File: src/rtl/bcd_scan_counter.sv
// N-digit BCD up/down counter with tick prescaler, parallel load, wrap pulse
// and a time-multiplexed 7-segment scan driver with optional leading-zero blanking.
module bcd_scan_counter #(
   parameter int NUM_DIGITS     = 3,
   parameter int TICK_DIV       = 1000000,
   parameter int SCAN_DIV       = 1000,
   parameter bit SEG_ACTIVE_LOW = 1'b0,
   parameter bit SEL_ACTIVE_LOW = 1'b0
) (
   input  logic                    clk,
   input  logic                    rst,
   input  logic                    enable,
   input  logic                    up_down,
   input  logic                    load,
   input  logic [4*NUM_DIGITS-1:0] load_value,
   input  logic                    blank_lz,
   output logic [6:0]              seg_out,
   output logic [NUM_DIGITS-1:0]   digit_sel,
   output logic [4*NUM_DIGITS-1:0] count_bcd,
   output logic                    wrap
);

   localparam int CW = 4 * NUM_DIGITS;
   localparam int PW = (TICK_DIV > 1) ? $clog2(TICK_DIV) : 1;
   localparam int SW = (SCAN_DIV > 1) ? $clog2(SCAN_DIV) : 1;
   localparam int IW = (NUM_DIGITS > 1) ? $clog2(NUM_DIGITS) : 1;
   localparam logic [6:0]            SEG_OFF = SEG_ACTIVE_LOW ? 7'h7F : 7'h00;
   localparam logic [NUM_DIGITS-1:0] SEL_OFF = SEL_ACTIVE_LOW ? {NUM_DIGITS{1'b1}} : {NUM_DIGITS{1'b0}};

   function automatic logic [6:0] seg_encode(input logic [3:0] digit);
      case (digit)
         4'd0:    seg_encode = 7'h3F;
         4'd1:    seg_encode = 7'h06;
         4'd2:    seg_encode = 7'h5B;
         4'd3:    seg_encode = 7'h4F;
         4'd4:    seg_encode = 7'h66;
         4'd5:    seg_encode = 7'h6D;
         4'd6:    seg_encode = 7'h7D;
         4'd7:    seg_encode = 7'h07;
         4'd8:    seg_encode = 7'h7F;
         4'd9:    seg_encode = 7'h6F;
         default: seg_encode = 7'h00;
      endcase
   endfunction

   logic [PW-1:0]         pcnt_r;
   logic [SW-1:0]         scnt_r;
   logic [IW-1:0]         digit_idx_r;
   logic [CW-1:0]         count_r;
   logic                  wrap_r;
   logic [6:0]            seg_r;
   logic [NUM_DIGITS-1:0] sel_r;

   logic                  tick_s;
   logic                  carry_s;
   logic                  step_wrap_s;
   logic [CW-1:0]         step_count_s;
   logic [CW-1:0]         load_clean_s;
   logic [NUM_DIGITS:0]   zero_from_s;
   logic [3:0]            digit_val_s;
   logic                  blank_s;
   logic [NUM_DIGITS-1:0] sel_raw_s;
   logic [6:0]            seg_raw_s;

   assign tick_s = enable && (pcnt_r == PW'(TICK_DIV - 1));

   // Next count for one tick: ripple carry (up) or borrow (down) through the digits
   always_comb begin
      step_count_s = count_r;
      carry_s      = 1'b1;
      for (int d = 0; d < NUM_DIGITS; d++) begin
         if (carry_s) begin
            if (up_down) begin
               if (count_r[4*d +: 4] == 4'd9) begin
                  step_count_s[4*d +: 4] = 4'd0;
               end else begin
                  step_count_s[4*d +: 4] = count_r[4*d +: 4] + 4'd1;
                  carry_s                = 1'b0;
               end
            end else begin
               if (count_r[4*d +: 4] == 4'd0) begin
                  step_count_s[4*d +: 4] = 4'd9;
               end else begin
                  step_count_s[4*d +: 4] = count_r[4*d +: 4] - 4'd1;
                  carry_s                = 1'b0;
               end
            end
         end else begin
            step_count_s[4*d +: 4] = count_r[4*d +: 4];
         end
      end
      step_wrap_s = carry_s;
   end

   // Non-BCD load nibbles are forced to zero so the count never holds an illegal digit
   always_comb begin
      load_clean_s = '0;
      for (int d = 0; d < NUM_DIGITS; d++) begin
         load_clean_s[4*d +: 4] = (load_value[4*d +: 4] > 4'd9) ? 4'd0 : load_value[4*d +: 4];
      end
   end

   // Prescaler, count register and wrap pulse
   always_ff @(posedge clk) begin
      if (rst) begin
         pcnt_r  <= '0;
         count_r <= '0;
         wrap_r  <= 1'b0;
      end else if (load) begin
         pcnt_r  <= '0;
         count_r <= load_clean_s;
         wrap_r  <= 1'b0;
      end else if (tick_s) begin
         pcnt_r  <= '0;
         count_r <= step_count_s;
         wrap_r  <= step_wrap_s;
      end else begin
         pcnt_r  <= enable ? pcnt_r + PW'(1) : pcnt_r;
         count_r <= count_r;
         wrap_r  <= 1'b0;
      end
   end

   // Free-running scan timer and digit index
   always_ff @(posedge clk) begin
      if (rst) begin
         scnt_r      <= '0;
         digit_idx_r <= '0;
      end else if (scnt_r == SW'(SCAN_DIV - 1)) begin
         scnt_r      <= '0;
         digit_idx_r <= (digit_idx_r == IW'(NUM_DIGITS - 1)) ? IW'(0) : digit_idx_r + IW'(1);
      end else begin
         scnt_r      <= scnt_r + SW'(1);
         digit_idx_r <= digit_idx_r;
      end
   end

   // zero_from_s[d] is set when digits d and above are all zero
   always_comb begin
      zero_from_s             = '0;
      zero_from_s[NUM_DIGITS] = 1'b1;
      for (int d = NUM_DIGITS - 1; d >= 0; d--) begin
         zero_from_s[d] = zero_from_s[d+1] & (count_r[4*d +: 4] == 4'd0);
      end
   end

   // Select the displayed digit and decide whether it is a blanked leading zero
   always_comb begin
      digit_val_s = 4'd0;
      blank_s     = 1'b0;
      sel_raw_s   = '0;
      for (int d = 0; d < NUM_DIGITS; d++) begin
         if (digit_idx_r == IW'(d)) begin
            digit_val_s  = count_r[4*d +: 4];
            sel_raw_s[d] = 1'b1;
            blank_s      = blank_lz & zero_from_s[d] & (d != 0);
         end else begin
            sel_raw_s[d] = 1'b0;
         end
      end
      seg_raw_s = blank_s ? 7'h00 : seg_encode(digit_val_s);
   end

   // Registered pin drivers with polarity applied
   always_ff @(posedge clk) begin
      if (rst) begin
         seg_r <= SEG_OFF;
         sel_r <= SEL_OFF;
      end else begin
         seg_r <= SEG_ACTIVE_LOW ? ~seg_raw_s : seg_raw_s;
         sel_r <= SEL_ACTIVE_LOW ? ~sel_raw_s : sel_raw_s;
      end
   end

   assign seg_out   = seg_r;
   assign digit_sel = sel_r;
   assign count_bcd = count_r;
   assign wrap      = wrap_r;

endmodule
File: config.mk
export PLATFORM = asap7
export DESIGN_NAME = bcd_scan_counter
export DESIGN_NICKNAME = d
export VERILOG_FILES = /design/src/rtl/bcd_scan_counter.sv
export SDC_FILE = /design/constraint.sdc
export NUM_CORES = 1
export LEC_CHECK = 0
export BUFFER_PORTS_ARGS = -buffer_cell BUFx2_ASAP7_75t_R
export CAP_MARGIN = 25
export CORE_AREA = 0.5 0.5 9.2 11.1
export CORNER = TC
export DETAILED_ROUTE_END_ITERATION = 7
export DIE_AREA = 0 0 9.7 11.6
export HOLD_SLACK_MARGIN = 5.0
export PLACE_DENSITY = 0.76
export SYNTH_ARGS = -nofsm -noshare
export SYNTH_HDL_FRONTEND = slang
export SYNTH_SLANG_ARGS = --single-unit
File: constraint.sdc
# times in ps, capacitances in fF
create_clock -name clk -period 591 [get_ports clk]
set_clock_uncertainty 15 [all_clocks]
set_input_delay 177.3 -clock clk [delete_from_list [all_inputs] [get_ports clk]]
set_output_delay 177.3 -clock clk [all_outputs]
set_load 3 [all_outputs]
## Word level (Yosys, flattened, before mapping)

Memories as Yosys holds them, arrays and structs flattened. A register that Yosys moved wholly into a read port is not among the register bits.
Index checks and enable logic that the tools add are counted.

- Word-level logic and storage cells: 82
- Bits in registers: 48
- Memories: 1
- Bits of input ports: 18
- Output and inout bits: 23
- Latch bits: 0
- Bits in read-only memories: 112
- RAM bits: 0

- Mux-type cells: 35
- Shift operators: 0
- Reductions and logical operators: 14
- Div/mod/pow operators: 0
- Eq/ne operators: 7
- $lt $le $gt $ge: 3
- Bitwise gates (word level): 5
- $mul: 0
- $add $sub $neg: 9

Memories:

| name | words | width | read ports | clocked after Yosys merged registers in | wr ports | line | RTL |
|---|---|---|---|---|---|---|---|
| (no name shown) | 16 | 7 | 1 | 1 | 0 | 31 | `case (digit)` |

Operator list:

| kind | count |
|---|---|
| two-way mux 4 bit | 17 |
| two-way mux 12 bit | 2 |
| adder 20 x 1 -> 20 bit (second input constant) | 1 |
| equality test 20 bit (second input constant) | 1 |
| two-way mux 1 bit | 15 |
| adder 4 x 1 -> 4 bit (second input constant) | 3 |
| equality test 4 bit (second input constant) | 3 |
| > comparator 4 bit (second input constant) | 3 |
| zero test 4 bit | 3 |
| subtractor 4 x 1 -> 4 bit (second input constant) | 3 |
| adder 10 x 1 -> 10 bit (second input constant) | 1 |
| equality test 10 bit (second input constant) | 1 |
| nonzero test 2 bit | 3 |
| AND reduction 2 bit | 2 |
| OR reduction 2 bit | 2 |
| OR reduction 4 bit | 1 |
| AND 1 bit | 3 |
| OR reduction 3 bit | 1 |
| adder 2 x 1 -> 2 bit (second input constant) | 1 |
| equality test 2 x 1 -> 1 bit (second input constant) | 1 |
| equality test 2 bit (second input constant) | 1 |
| zero test 2 bit | 1 |
| two-way mux 2 bit | 1 |
| NOT 1 bit | 2 |
| logical AND 1 bit | 1 |

## Longest topological paths before layout

Gate-level depths: netlist of the first run.

- Depth after elaboration: 7
- Mapped depth: 8
- Depth with buffers taken out: 6

## Least setup slack after synthesis of the first run

OpenSTA, ideal clock, no wires.

- Path kind: input to register
- Start: input enable
- End: register pcnt_r[19]
- Path buffers: 1
- Library setup time: 17.3 ps
- Path slack: 167.0 ps
- Stages: 7
- Data arrival time: 391.7 ps
- Path through: INVx1 > OR5x1 > BUFx3 > OR5x1 > OR4x1 > XNOR2x1 > AND2x2

- Longest elaborated chain between the ends: 2

Ends and longest elaborated chain:

| element | line | RTL |
|---|---|---|
| start, declared | 12 | `input logic enable,` |
| logical AND 1 bit | 65 | `assign tick_s = enable && (pcnt_r == PW'(TICK_DIV - 1));` |
| OR reduction 3 bit (no line) | - |  |
| end signal, assigned | 118 | `pcnt_r <= enable ? pcnt_r + PW'(1) : pcnt_r;` |
| end, declared | 46 | `logic [PW-1:0] pcnt_r;` |

Parallel ways exist; a longest one is shown, timed or not.
A chain may end at the register's enable or synchronous reset.

## Worst setup path after layout of the first run

- Start: register count_r[4] (netlist: count_bcd[4])
- End: output count_bcd[4]

RTL lines:

| element | line | RTL |
|---|---|---|
| start, declared | 49 | `logic [CW-1:0] count_r;` |
| start signal, assigned | 111 | `count_r <= load_clean_s;` |
| start signal, assigned | 115 | `count_r <= step_count_s;` |
| start signal, assigned | 119 | `count_r <= count_r;` |
| end, declared | 19 | `output logic [4*NUM_DIGITS-1:0] count_bcd,` |

No word-level cell between the ends.

==> results of run 1 <==
[per-stage QoR]
stage          utilization [%]  cells  setup slack [ps]  total power, mW
2_1_floorplan                -    393               167            0.155
3_5_place_dp              56.5    485               102            0.162
4_1_cts                   57.8    493               157            0.222
3_3_place_gp              56.5    485               109            0.161
6_report                  57.8    493               157            0.221
5_1_grt                   57.8    493               147            0.228
[metal layers]
metal	wire [microns]	up-vias
M1	-	1412
M2	295	1842
M3	418	175
M4	74	22
M5	13	0
M6	0	0
M7	0	-
[area by class of cell]
class / instances / area, sq um / share of cell area [%]
Sequential cell: 55 / 16.0 / 30.5
Clock buffer: 6 / 0.802 / 1.52
Tap cell: 78 / 2.27 / 4.32
Inverter: 43 / 1.88 / 3.58
Timing Repair Buffer: 40 / 2.92 / 5.54
Clock inverter: 2 / 0.394 / 0.749
Multi-Input combinational cell: 269 / 28.3 / 53.8
[worst max-delay path, delay by kind of cell (launching register included)]
family	cells	cell delay, ps
buf+inv	2	75
flops	1	105
[where the power goes]
part           internal, mW  switching, mW  leakage, nW
Clock                0.0276         0.0370         1.28
Sequential            0.113        0.00502         12.2
Combinational        0.0191         0.0199         32.0
Total                 0.159         0.0620         45.5
[cells in the final DEF (no fill, tap or decap), drive strengths merged, types with 16 or more instances in the layout]
cell type / count
AND2: 17
AND3: 41
AO21: 24
BUF: 46
DFFHQN: 55
INV: 44
NAND2: 16
OA21: 20
OR3: 26
[registers in the layout, indices dropped and copies added (netlist names)]
signal       cells
pcnt_r          20
count_bcd       12
scnt_r          10
seg_out          7
digit_sel        3
digit_idx_r      2
wrap             1
[cell families after synthesis]
kind of cell | Yosys count | synth area share, %
buffers and inverters | 69 | 7.88
flip-flops | 55 | 33.3
AND/OR/NAND/NOR | 152 | 29.5
AO/OA/AOI/OAI | 95 | 22.0
XOR/XNOR | 22 | 7.36
[synthesized netlist by cell type, types with 3 or more instances]
library cell | count | share of area [%]
AND4x1_ASAP7_75t_R | 13 | 2.8
OR4x1_ASAP7_75t_R | 13 | 2.8
NAND2x1_ASAP7_75t_R | 16 | 2.9
AOI21x1_ASAP7_75t_R | 11 | 2.7
XNOR2x2_ASAP7_75t_R | 8 | 2.7
AND2x2_ASAP7_75t_R | 17 | 3.1
XOR2x2_ASAP7_75t_R | 13 | 4.3
INVx1_ASAP7_75t_R | 43 | 3.9
OR2x2_ASAP7_75t_R | 5 | 0.91
NOR2x1_ASAP7_75t_R | 13 | 2.4
AO21x1_ASAP7_75t_R | 24 | 4.4
OA21x2_ASAP7_75t_R | 20 | 4.2
OAI21x1_ASAP7_75t_R | 15 | 3.6
AOI211x1_ASAP7_75t_R | 4 | 1.5
OR5x1_ASAP7_75t_R | 3 | 0.73
OR3x1_ASAP7_75t_R | 26 | 4.7
AND3x1_ASAP7_75t_R | 41 | 7.5
OA211x2_ASAP7_75t_R | 15 | 3.6
DFFHQNx1_ASAP7_75t_R | 55 | 33
BUFx2_ASAP7_75t_R | 25 | 3.8
[worst max path at each step]
stage	start	end	cells after the start
after floorplan	enable	pcnt_r[19]	7
after global placement	up_down	count_bcd[10]	7
after detailed placement	up_down	count_bcd[10]	7
after CTS	count_bcd[4]	count_bcd[4]	2
after global routing	count_bcd[4]	count_bcd[4]	2
final	count_bcd[4]	count_bcd[4]	2
==> results.yml, run 1 <==
run_status:
  run_status: "finished, final reports clean"
worst_setup_path:
  worst-endpoint-arrival_ps: 241
  critPathRequiredTime_ps: 399
  crit_fanout: 12
  timing.reg2reg.worst_path_depth: 6
  worst-r2r-setup-slack_ps: 212
  timing.setup.critical_path_class: "reg2out"
  worst_r2r_endpoint: "pcnt_r[19]"
  crit_chain: "INVx1, BUFx2"
  worst_path_max_delay_cell: "DFFHQNx1_ASAP7_75t_R"
  r2r-start: "pcnt_r[2]"
  max_stage_delay_ps: 105
  setup.worst_path.end_class: "primary output"
  worst_setup_path_start_kind: "flop"
floorplanning:
  core_area_sq_um: 91.0
  die_area_sq_um: 113
  top_level_port_count: 41
  die_w_microns: 9.70
  core.rowCount: 39
  die_h_microns: 11.6
  start_util_pct: 52.9
global_routing:
  grt_remaining_overflow: 0
  use_m3_pct: 19.9
  gr-usage-m2_pct: 18.8
  m4_usage_pct: 2.75
  grt_pass1_vias: 3173
  largest_net_degree_at_the_start_of_global_routing: 24
  globalRoute.busiestLayer: "M3"
  grt_use_total_pct: 8.99
  grt_pass1_wl_microns: 1370
route:
  wirelength_microns: 802
  dr_total_vias: 3451
  postRouteAntennaNets: 0
  routed_via_density: 7.00
  detail_route.drc_violations: 0
  detailedRoute.firstPassIterationCount: 3
  post_drt_wl_per_cell_microns: 1.63
  drtIter0Drc: 65
hold_path:
  worst_hold_path_type: "reg2reg"
  hold_start: "scnt_r[8]"
  timing.hold.worst_path_depth: 2
  hold-path-endpoint: "scnt_r[8]"
sta:
  rsz0062_at_grt: "no"
  max_slew_margin_pct: 49.9
  hold-worst-slack_ps: 50.0
  period_share_pct: 73.4
  finalWorstPathRequiredPeriod_ps: 434
  setup-violations-final: 0
  achievable-frequency_mhz: 2310
  timing_max_transition_violations_final: 0
  hold_viol_final: 0
  timing_worst_slew_pin_value_ps: 160
  timing.setup.tns_ps: 0
logic_synthesis:
  synth.distinct_cells: 30
  synthFlopType: "DFFHQNx1_ASAP7_75t_R"
  avg_inst_size_synth_sq_um: 0.122
  synthesized_area_sq_um: 48.1
  synth_cells: 393
  postSynthRegisterBits: 55
  synth_warnings: 1
  synth-seq-area-share_pct: 33.3
  synth_async_sr_flop_share_pct: 0
  synth_fp_nets: 411
clocking:
  clock_latency_reported_for_the_late_side_of_the_worst_skew_pair_ps: 61
  cts.reportedPaths.clkPinSlew_ps: 53
  post_cts_resized: 0
  ctsLongestPathBuffers: 2
  clock_sinks: 55
  cts_tree: "done"
  cts-hold-fix-buffers: 0
  cts-htree-levels: 2
  inserted_clock_buffers: 5
  postCtsSetupBuffers: 0
  clock-root-buffer: "BUFx2_ASAP7_75t_R"
placement:
  placement.cell_area_sq_um: 51.4
  detailed_place_hpwl_microns: 593
  place.port_buffers: 40
  final_wtd_congestion: 0.540
cells_and_area:
  area_delta_synth_final_pct: 9.30
  insertedDiodeCount: 0
  layout-drive-gt1-share_pct: 31.3
  design_area_sq_um: 52.6
  fill_cell_count: 499
  finish.net_count: 432
power_and_ir_drop:
  ir_worst_vdd_mv: 1.50
  static-leakage-power_nw: 45.5
  p_per_area_nw_per_um2: 4210
run:
  max-cap-violations: 0
Power figures use the tool's default switching activity.
==> inputs of run 2 (changes only) <==
--- a/config.mk
+++ b/config.mk
@@ -7,12 +7,12 @@
 export LEC_CHECK = 0
 export BUFFER_PORTS_ARGS = -buffer_cell BUFx2_ASAP7_75t_R
 export CAP_MARGIN = 25
-export CORE_AREA = 0.5 0.5 9.2 11.1
+export CORE_AREA = 0.5 0.5 9.3 11.3
 export CORNER = TC
 export DETAILED_ROUTE_END_ITERATION = 7
-export DIE_AREA = 0 0 9.7 11.6
+export DIE_AREA = 0 0 9.8 11.8
 export HOLD_SLACK_MARGIN = 5.0
-export PLACE_DENSITY = 0.76
+export PLACE_DENSITY = 0.77
 export SYNTH_ARGS = -nofsm -noshare
 export SYNTH_HDL_FRONTEND = slang
 export SYNTH_SLANG_ARGS = --single-unit
==> constraint.sdc (replaced) <==
# times in ps, capacitances in fF
create_clock -name clk -period 360 [get_ports clk]
set_clock_uncertainty 15 [all_clocks]
set_input_delay 108 -clock clk [delete_from_list [all_inputs] [get_ports clk]]
set_output_delay 108 -clock clk [all_outputs]
set_load 3 [all_outputs]
==> run 2 against run 1 <==
  * Cell count grew 5.3%
  * Setup slack worse by 150 ps
  * Wire length up 6.2%
  * Clock power rose by 27%
  * Register-to-register slack worse by 200 ps
  * Sequential power is 62% higher
  * Combinational power grew 81%
  * Highest routed layer unchanged
==> results.yml, run 2 (synthesis gave the netlist of run 1 again) <==
global_routing:
  use_m3_pct: 21.1
  grt_remaining_overflow: 0
  grt_pass1_vias: 3472
  largest_net_degree_at_the_start_of_global_routing: 18
  grt_pass1_wl_microns: 1440
  globalRoute.busiestLayer: "M3"
  m4_usage_pct: 2.26
  grt_use_total_pct: 9.43
  gr-usage-m2_pct: 19.6
floorplanning:
  die_h_microns: 11.8
  core.rowCount: 39
  die_w_microns: 9.80
  core_area_sq_um: 92.1
  die_area_sq_um: 116
  top_level_port_count: 41
  start_util_pct: 52.2
worst_setup_path:
  worst-endpoint-arrival_ps: 388
  setup.worst_path.end_class: "flop"
  timing.setup.critical_path_class: "reg2reg"
  worst_setup_path_start_kind: "flop"
  crit_fanout: 4
  critPathRequiredTime_ps: 396
clocking:
  clock-root-buffer: "BUFx2_ASAP7_75t_R"
  clock_sinks: 55
  cts_tree: "done"
  postCtsSetupBuffers: 0
  post_cts_resized: 0
  ctsLongestPathBuffers: 2
  cts-htree-levels: 2
  cts-hold-fix-buffers: 0
  cts.reportedPaths.clkPinSlew_ps: 52
  inserted_clock_buffers: 5
  clock_latency_reported_for_the_late_side_of_the_worst_skew_pair_ps: 62
cells_and_area:
  layout.cells.most_common: "DFFHQNx1_ASAP7_75t_R"
  area_delta_synth_final_pct: 13.1
  flip_flop_count_of_the_largest_register_after_layout: 20
  finish.net_count: 458
  insertedDiodeCount: 0
  regMostFlops: "pcnt_r"
  final_cell_mix: "DFFHQNx1_ASAP7_75t_R (52), BUFx2_ASAP7_75t_R (46), INVx1_ASAP7_75t_R (43), AND3x1_ASAP7_75t_R (41), OR3x1_ASAP7_75t_R (26)"
  layout-drive-gt1-share_pct: 36.1
  layoutNonFillerInstCount: 519
power_and_ir_drop:
  p_per_area_nw_per_um2: 6320
  ir_worst_vdd_mv: 2.02
  static-leakage-power_nw: 49.3
sta:
  timing_max_transition_violations_final: 0
  hold-worst-slack_ps: 50.2
  rsz0062_at_grt: "no"
  max_slew_margin_pct: 70.0
  finalWorstPathRequiredPeriod_ps: 352
  hold_viol_final: 0
  timing.setup.tns_ps: 0
  achievable-frequency_mhz: 2840
  setup-violations-final: 0
  period_share_pct: 97.6
  timing_worst_slew_pin_value_ps: 96.1
route:
  dr_total_vias: 3589
  drtIter0Drc: 103
  detailedRoute.firstPassIterationCount: 4
  postRouteAntennaNets: 0
  detail_route.drc_violations: 0
  routed_via_density: 6.92
  wirelength_microns: 852
  post_drt_wl_per_cell_microns: 1.64
placement:
  detailed_place_hpwl_microns: 641
  numPlacedInstances: 511
  final_wtd_congestion: 0.542
  place.port_buffers: 40
hold_path:
  worst_hold_path_type: "reg2reg"
run_status:
  run_status: "finished, final reports clean"
run:
  max-cap-violations: 0
-- run 2: cell types whose count changed in the layout (fill, tap and decap cells not counted) --
cell                      delta
INVx5_ASAP7_75t_R            +2
DFFHQNx2_ASAP7_75t_R         +3
CKINVDCx5p33_ASAP7_75t_R     -1
BUFx2_ASAP7_75t_R            +1
BUFx24_ASAP7_75t_R           -1
BUFx3_ASAP7_75t_R           +25
BUFx6f_ASAP7_75t_R           +1
INVx3_ASAP7_75t_R            -1
DFFHQNx1_ASAP7_75t_R         -3
-- run 2: layout make-up --
class	instances	area, sq um
fill	513	37.7
multi-input combinational	269	28.3
sequential	55	16.1
timing repair buffer	66	5.25
tap	78	2.27
inverter	43	1.88
clock buffer	6	0.437
clock inverter	2	0.204
-- run 2: path summary, 6_finish.rpt --
path,startpoint,end,cells after the start,slack [ps]
worst max-delay path,pcnt_r[3],pcnt_r[19],6,8
worst min-delay path,scnt_r[2],scnt_r[2],2,50
worst max register to register,pcnt_r[3],pcnt_r[19],6,8
worst min register to register,scnt_r[2],scnt_r[2],2,50
-- run 2: worst max-delay path: stages, from the launching register on --
cell	delay, ps
DFFHQNx1_ASAP7_75t_R	70
OR4x1_ASAP7_75t_R	51
OR5x1_ASAP7_75t_R	57
OR5x1_ASAP7_75t_R	62
OR4x1_ASAP7_75t_R	50
XNOR2x1_ASAP7_75t_R	15
AND2x2_ASAP7_75t_R	21
-- run 2: through the flow --
step                util (%)  area [sq um]  power (mW)  worst slack, ps
finish                  59.1          54.4       0.344             8.46
CTS                     59.0          54.4       0.345             5.92
global route            59.1          54.4       0.354             3.17
floorplan                  -          48.1       0.254             2.62
global placement        58.3          53.7       0.269             5.79
detailed placement      58.3          53.7       0.270          -0.0270
-- run 2: routing by layer --
metal  vias to the layer above  routed length [microns]
M6                           0                        0
M1                        1465                        -
M3                         174                      454
M2                        1922                      308
M4                          28                       70
M7                           -                        0
M5                           0                       19
-- run 2: report_power, final --
part           internal (mW)  leakage [nW]  switching [mW]
Combinational         0.0349          36.2          0.0358
Clock                 0.0209         0.665          0.0610
Sequential             0.185          12.4         0.00622
Total                  0.241          49.3           0.103
==> inputs of run 3 (changes only) <==
--- a/config.mk
+++ b/config.mk
@@ -5,12 +5,14 @@
 export SDC_FILE = /design/constraint.sdc
 export NUM_CORES = 1
 export LEC_CHECK = 0
+export ABC_AREA = 1
 export BUFFER_PORTS_ARGS = -buffer_cell BUFx2_ASAP7_75t_R
 export CAP_MARGIN = 25
-export CORE_AREA = 0.5 0.5 9.3 11.3
+export CORE_AREA = 0.5 0.5 9.6 11.6
 export CORNER = TC
+export CTS_CLUSTER_DIAMETER = 25
 export DETAILED_ROUTE_END_ITERATION = 7
-export DIE_AREA = 0 0 9.8 11.8
+export DIE_AREA = 0 0 10.1 12.1
 export HOLD_SLACK_MARGIN = 5.0
 export PLACE_DENSITY = 0.77
 export SYNTH_ARGS = -nofsm -noshare
==> run 3 against run 2 <==
  * First-iteration DRC count shrank 60%
  * Clock power grew 19%
  * Fmax grew 3.9%
  * Cell count grew 9.6%
  * Highest routed layer unchanged
  * Critical endpoint is now count_bcd[10]
  * Critical path depth shrank 4
  * Sequential share of layout area shrank 2.0 points
==> results.yml, run 3 <==
worst_setup_path:
  worst-endpoint-arrival_ps: 215
  max_stage_delay_ps: 77
  worst-r2r-setup-slack_ps: 40
  timing.setup.critical_path_class: "reg2out"
  setup.worst_path.end_class: "primary output"
  worst_path_max_delay_cell: "DFFHQNx1_ASAP7_75t_R"
  crit_fanout: 5
  worst_setup_path_start_kind: "flop"
  critPathRequiredTime_ps: 237
  crit_chain: "INVx1, BUFx2"
cells_and_area:
  area_delta_synth_final_pct: 12.0
  final_cell_mix: "INVx1_ASAP7_75t_R (73), DFFHQNx1_ASAP7_75t_R (55), NAND2x1_ASAP7_75t_R (53), NOR2x1_ASAP7_75t_R (50), BUFx2_ASAP7_75t_R (40)"
  layout-drive-gt1-share_pct: 24.1
  layout.cells.most_common: "INVx1_ASAP7_75t_R"
  finish.net_count: 506
  fill_cell_count: 522
  ff_latch_area_sq_um: 16.0
  multi_input_comb_area_sq_um: 31.3
  layoutNonFillerInstCount: 569
  regMostFlops: "pcnt_r"
  insertedDiodeCount: 0
  flip_flop_count_of_the_largest_register_after_layout: 20
global_routing:
  grt_pass1_vias: 3434
  grt_pass1_wl_microns: 1420
  grt_remaining_overflow: 0
  grt_use_total_pct: 8.69
  largest_net_degree_at_the_start_of_global_routing: 20
logic_synthesis:
  synthesized_area_sq_um: 51.9
  synth_most_common_cell: "INVx1_ASAP7_75t_R"
  avg_inst_size_synth_sq_um: 0.118
  synth_fp_nets: 460
  yosys-top-cells-area: "DFFHQNx1_ASAP7_75t_R (31%), NAND2x1_ASAP7_75t_R (8.9%), NOR2x1_ASAP7_75t_R (8.4%)"
  synth_warnings: 1
  synth.distinct_cells: 31
  synth-seq-area-share_pct: 30.9
  postSynthRegisterBits: 55
  synth.largest_area_cell: "DFFHQNx1_ASAP7_75t_R"
  synthDominantCellAreaShare_pct: 30.9
  synthFlopType: "DFFHQNx1_ASAP7_75t_R"
  synth_cells: 442
  synth_top_cells_by_count: "INVx1_ASAP7_75t_R (73), DFFHQNx1_ASAP7_75t_R (55), NAND2x1_ASAP7_75t_R (53)"
  synth_async_sr_flop_share_pct: 0
sta:
  timing.setup.tns_ps: 0
  timing_max_transition_violations_final: 0
  max_slew_margin_pct: 74.1
  rsz0062_at_grt: "no"
  setup-violations-final: 0
  hold_viol_final: 0
  achievable-frequency_mhz: 2960
  timing_worst_slew_pin_value_ps: 82.9
  hold-worst-slack_ps: 42.8
  period_share_pct: 94.0
  finalWorstPathRequiredPeriod_ps: 338
floorplanning:
  core.rowCount: 40
  start_util_pct: 53.3
  die_w_microns: 10.1
  die_area_sq_um: 122
  top_level_port_count: 41
  core_area_sq_um: 97.4
  die_h_microns: 12.1
route:
  routed_via_density: 6.16
  wirelength_microns: 814
  dr_total_vias: 3506
  detail_route.drc_violations: 0
  detailedRoute.firstPassIterationCount: 3
  postRouteAntennaNets: 0
  post_drt_wl_per_cell_microns: 1.43
  drtIter0Drc: 41
clocking:
  inserted_clock_buffers: 5
  ctsLongestPathBuffers: 2
  clock_sinks: 55
  postCtsSetupBuffers: 0
  cts_tree: "done"
  clock-root-buffer: "BUFx4_ASAP7_75t_R"
  cts-hold-fix-buffers: 0
  clock_latency_reported_for_the_late_side_of_the_worst_skew_pair_ps: 62
  cts.reportedPaths.clkPinSlew_ps: 32
  post_cts_resized: 0
  cts-htree-levels: 2
hold_path:
  worst_hold_path_type: "reg2reg"
run_status:
  run_status: "finished, final reports clean"
placement:
  detailed_place_hpwl_microns: 673
  place.port_buffers: 40
  numPlacedInstances: 561
  final_wtd_congestion: 0.558
run:
  max-cap-violations: 0
power_and_ir_drop:
  static-leakage-power_nw: 47.3
  ir_worst_vdd_mv: 2.24
  p_per_area_nw_per_um2: 6340
run 3: changes by cell type in the layout (fill, tap and decap cells not counted), moves of 9 or more:
cell	before	now
NOR2x1_ASAP7_75t_R	13	50
AND4x1_ASAP7_75t_R	13	4
OA211x2_ASAP7_75t_R	15	0
BUFx3_ASAP7_75t_R	25	10
INVx1_ASAP7_75t_R	43	73
NAND2x1_ASAP7_75t_R	16	53
AOI21x1_ASAP7_75t_R	11	33
AND3x1_ASAP7_75t_R	41	19
OAI21x1_ASAP7_75t_R	15	24
OA21x2_ASAP7_75t_R	20	11
OR3x1_ASAP7_75t_R	26	14
run 3: cell type report:
type                       count  share of cell area, %
sequential                    55                   27.6
clock inverter                 3                  0.952
tap                           80                   4.01
multi-input combinational    298                   53.8
inverter                      76                   5.79
clock buffer                   5                  0.877
timing repair buffer          52                   7.02
run 3: layer usage:
layer | up-vias | wire length, microns | GRT usage (%)
M7 | - | 0 | 0
M5 | 0 | 13 | 1.86
M2 | 1871 | 292 | 18.2
M3 | 107 | 455 | 19.8
M4 | 20 | 52 | 1.87
M1 | 1508 | - | -
M6 | 0 | 0 | 0
run 3: kinds of logic (layout without fill, tap and decap cells):
logic type             after synthesis  count (layout)  share of synthesized area (%)
AO/OA/AOI/OAI                       98              98                           20.9
buffers and inverters               89             136                           8.90
XOR/XNOR                             7               7                           2.16
flip-flops                          55              55                           30.9
AND/OR/NAND/NOR                    193             193                           37.2
run 3: power by group:
part | leakage (nW) | internal, mW | total (mW) | switching, mW
Combinational | 34.1 | 0.0326 | 0.0799 | 0.0472
Sequential | 12.2 | 0.186 | 0.192 | 0.00585
Clock | 1.03 | 0.0318 | 0.0973 | 0.0655
run 3: worst paths after layout:
kind	depth (start not counted)	start	to
hold reg to reg	1	pcnt_r[12]	pcnt_r[12]
hold / removal	1	pcnt_r[12]	pcnt_r[12]
setup reg to reg	8	digit_idx_r[0]	seg_out[3]
setup / recovery	2	count_bcd[10]	count_bcd[10]
run 3: worst max-delay path: cells and delay by family (launching register included):
family | cells | cell delay [ps]
flip-flops | 1 | 77
buffers and inverters | 2 | 78
run 3: stage by stage:
| stage | util, % | setup slack [ps] | instance area, sq um | power, mW |
|---|---|---|---|---|
| floorplan | - | 5.49 | 51.9 | 0.264 |
| global placement | 58.6 | 15.7 | 57.1 | 0.279 |
| detailed placement | 58.6 | 12.6 | 57.1 | 0.280 |
| CTS | 59.7 | 21.4 | 58.2 | 0.371 |
| global route | 59.7 | 15.2 | 58.2 | 0.380 |
| finish | 59.7 | 21.7 | 58.2 | 0.369 |
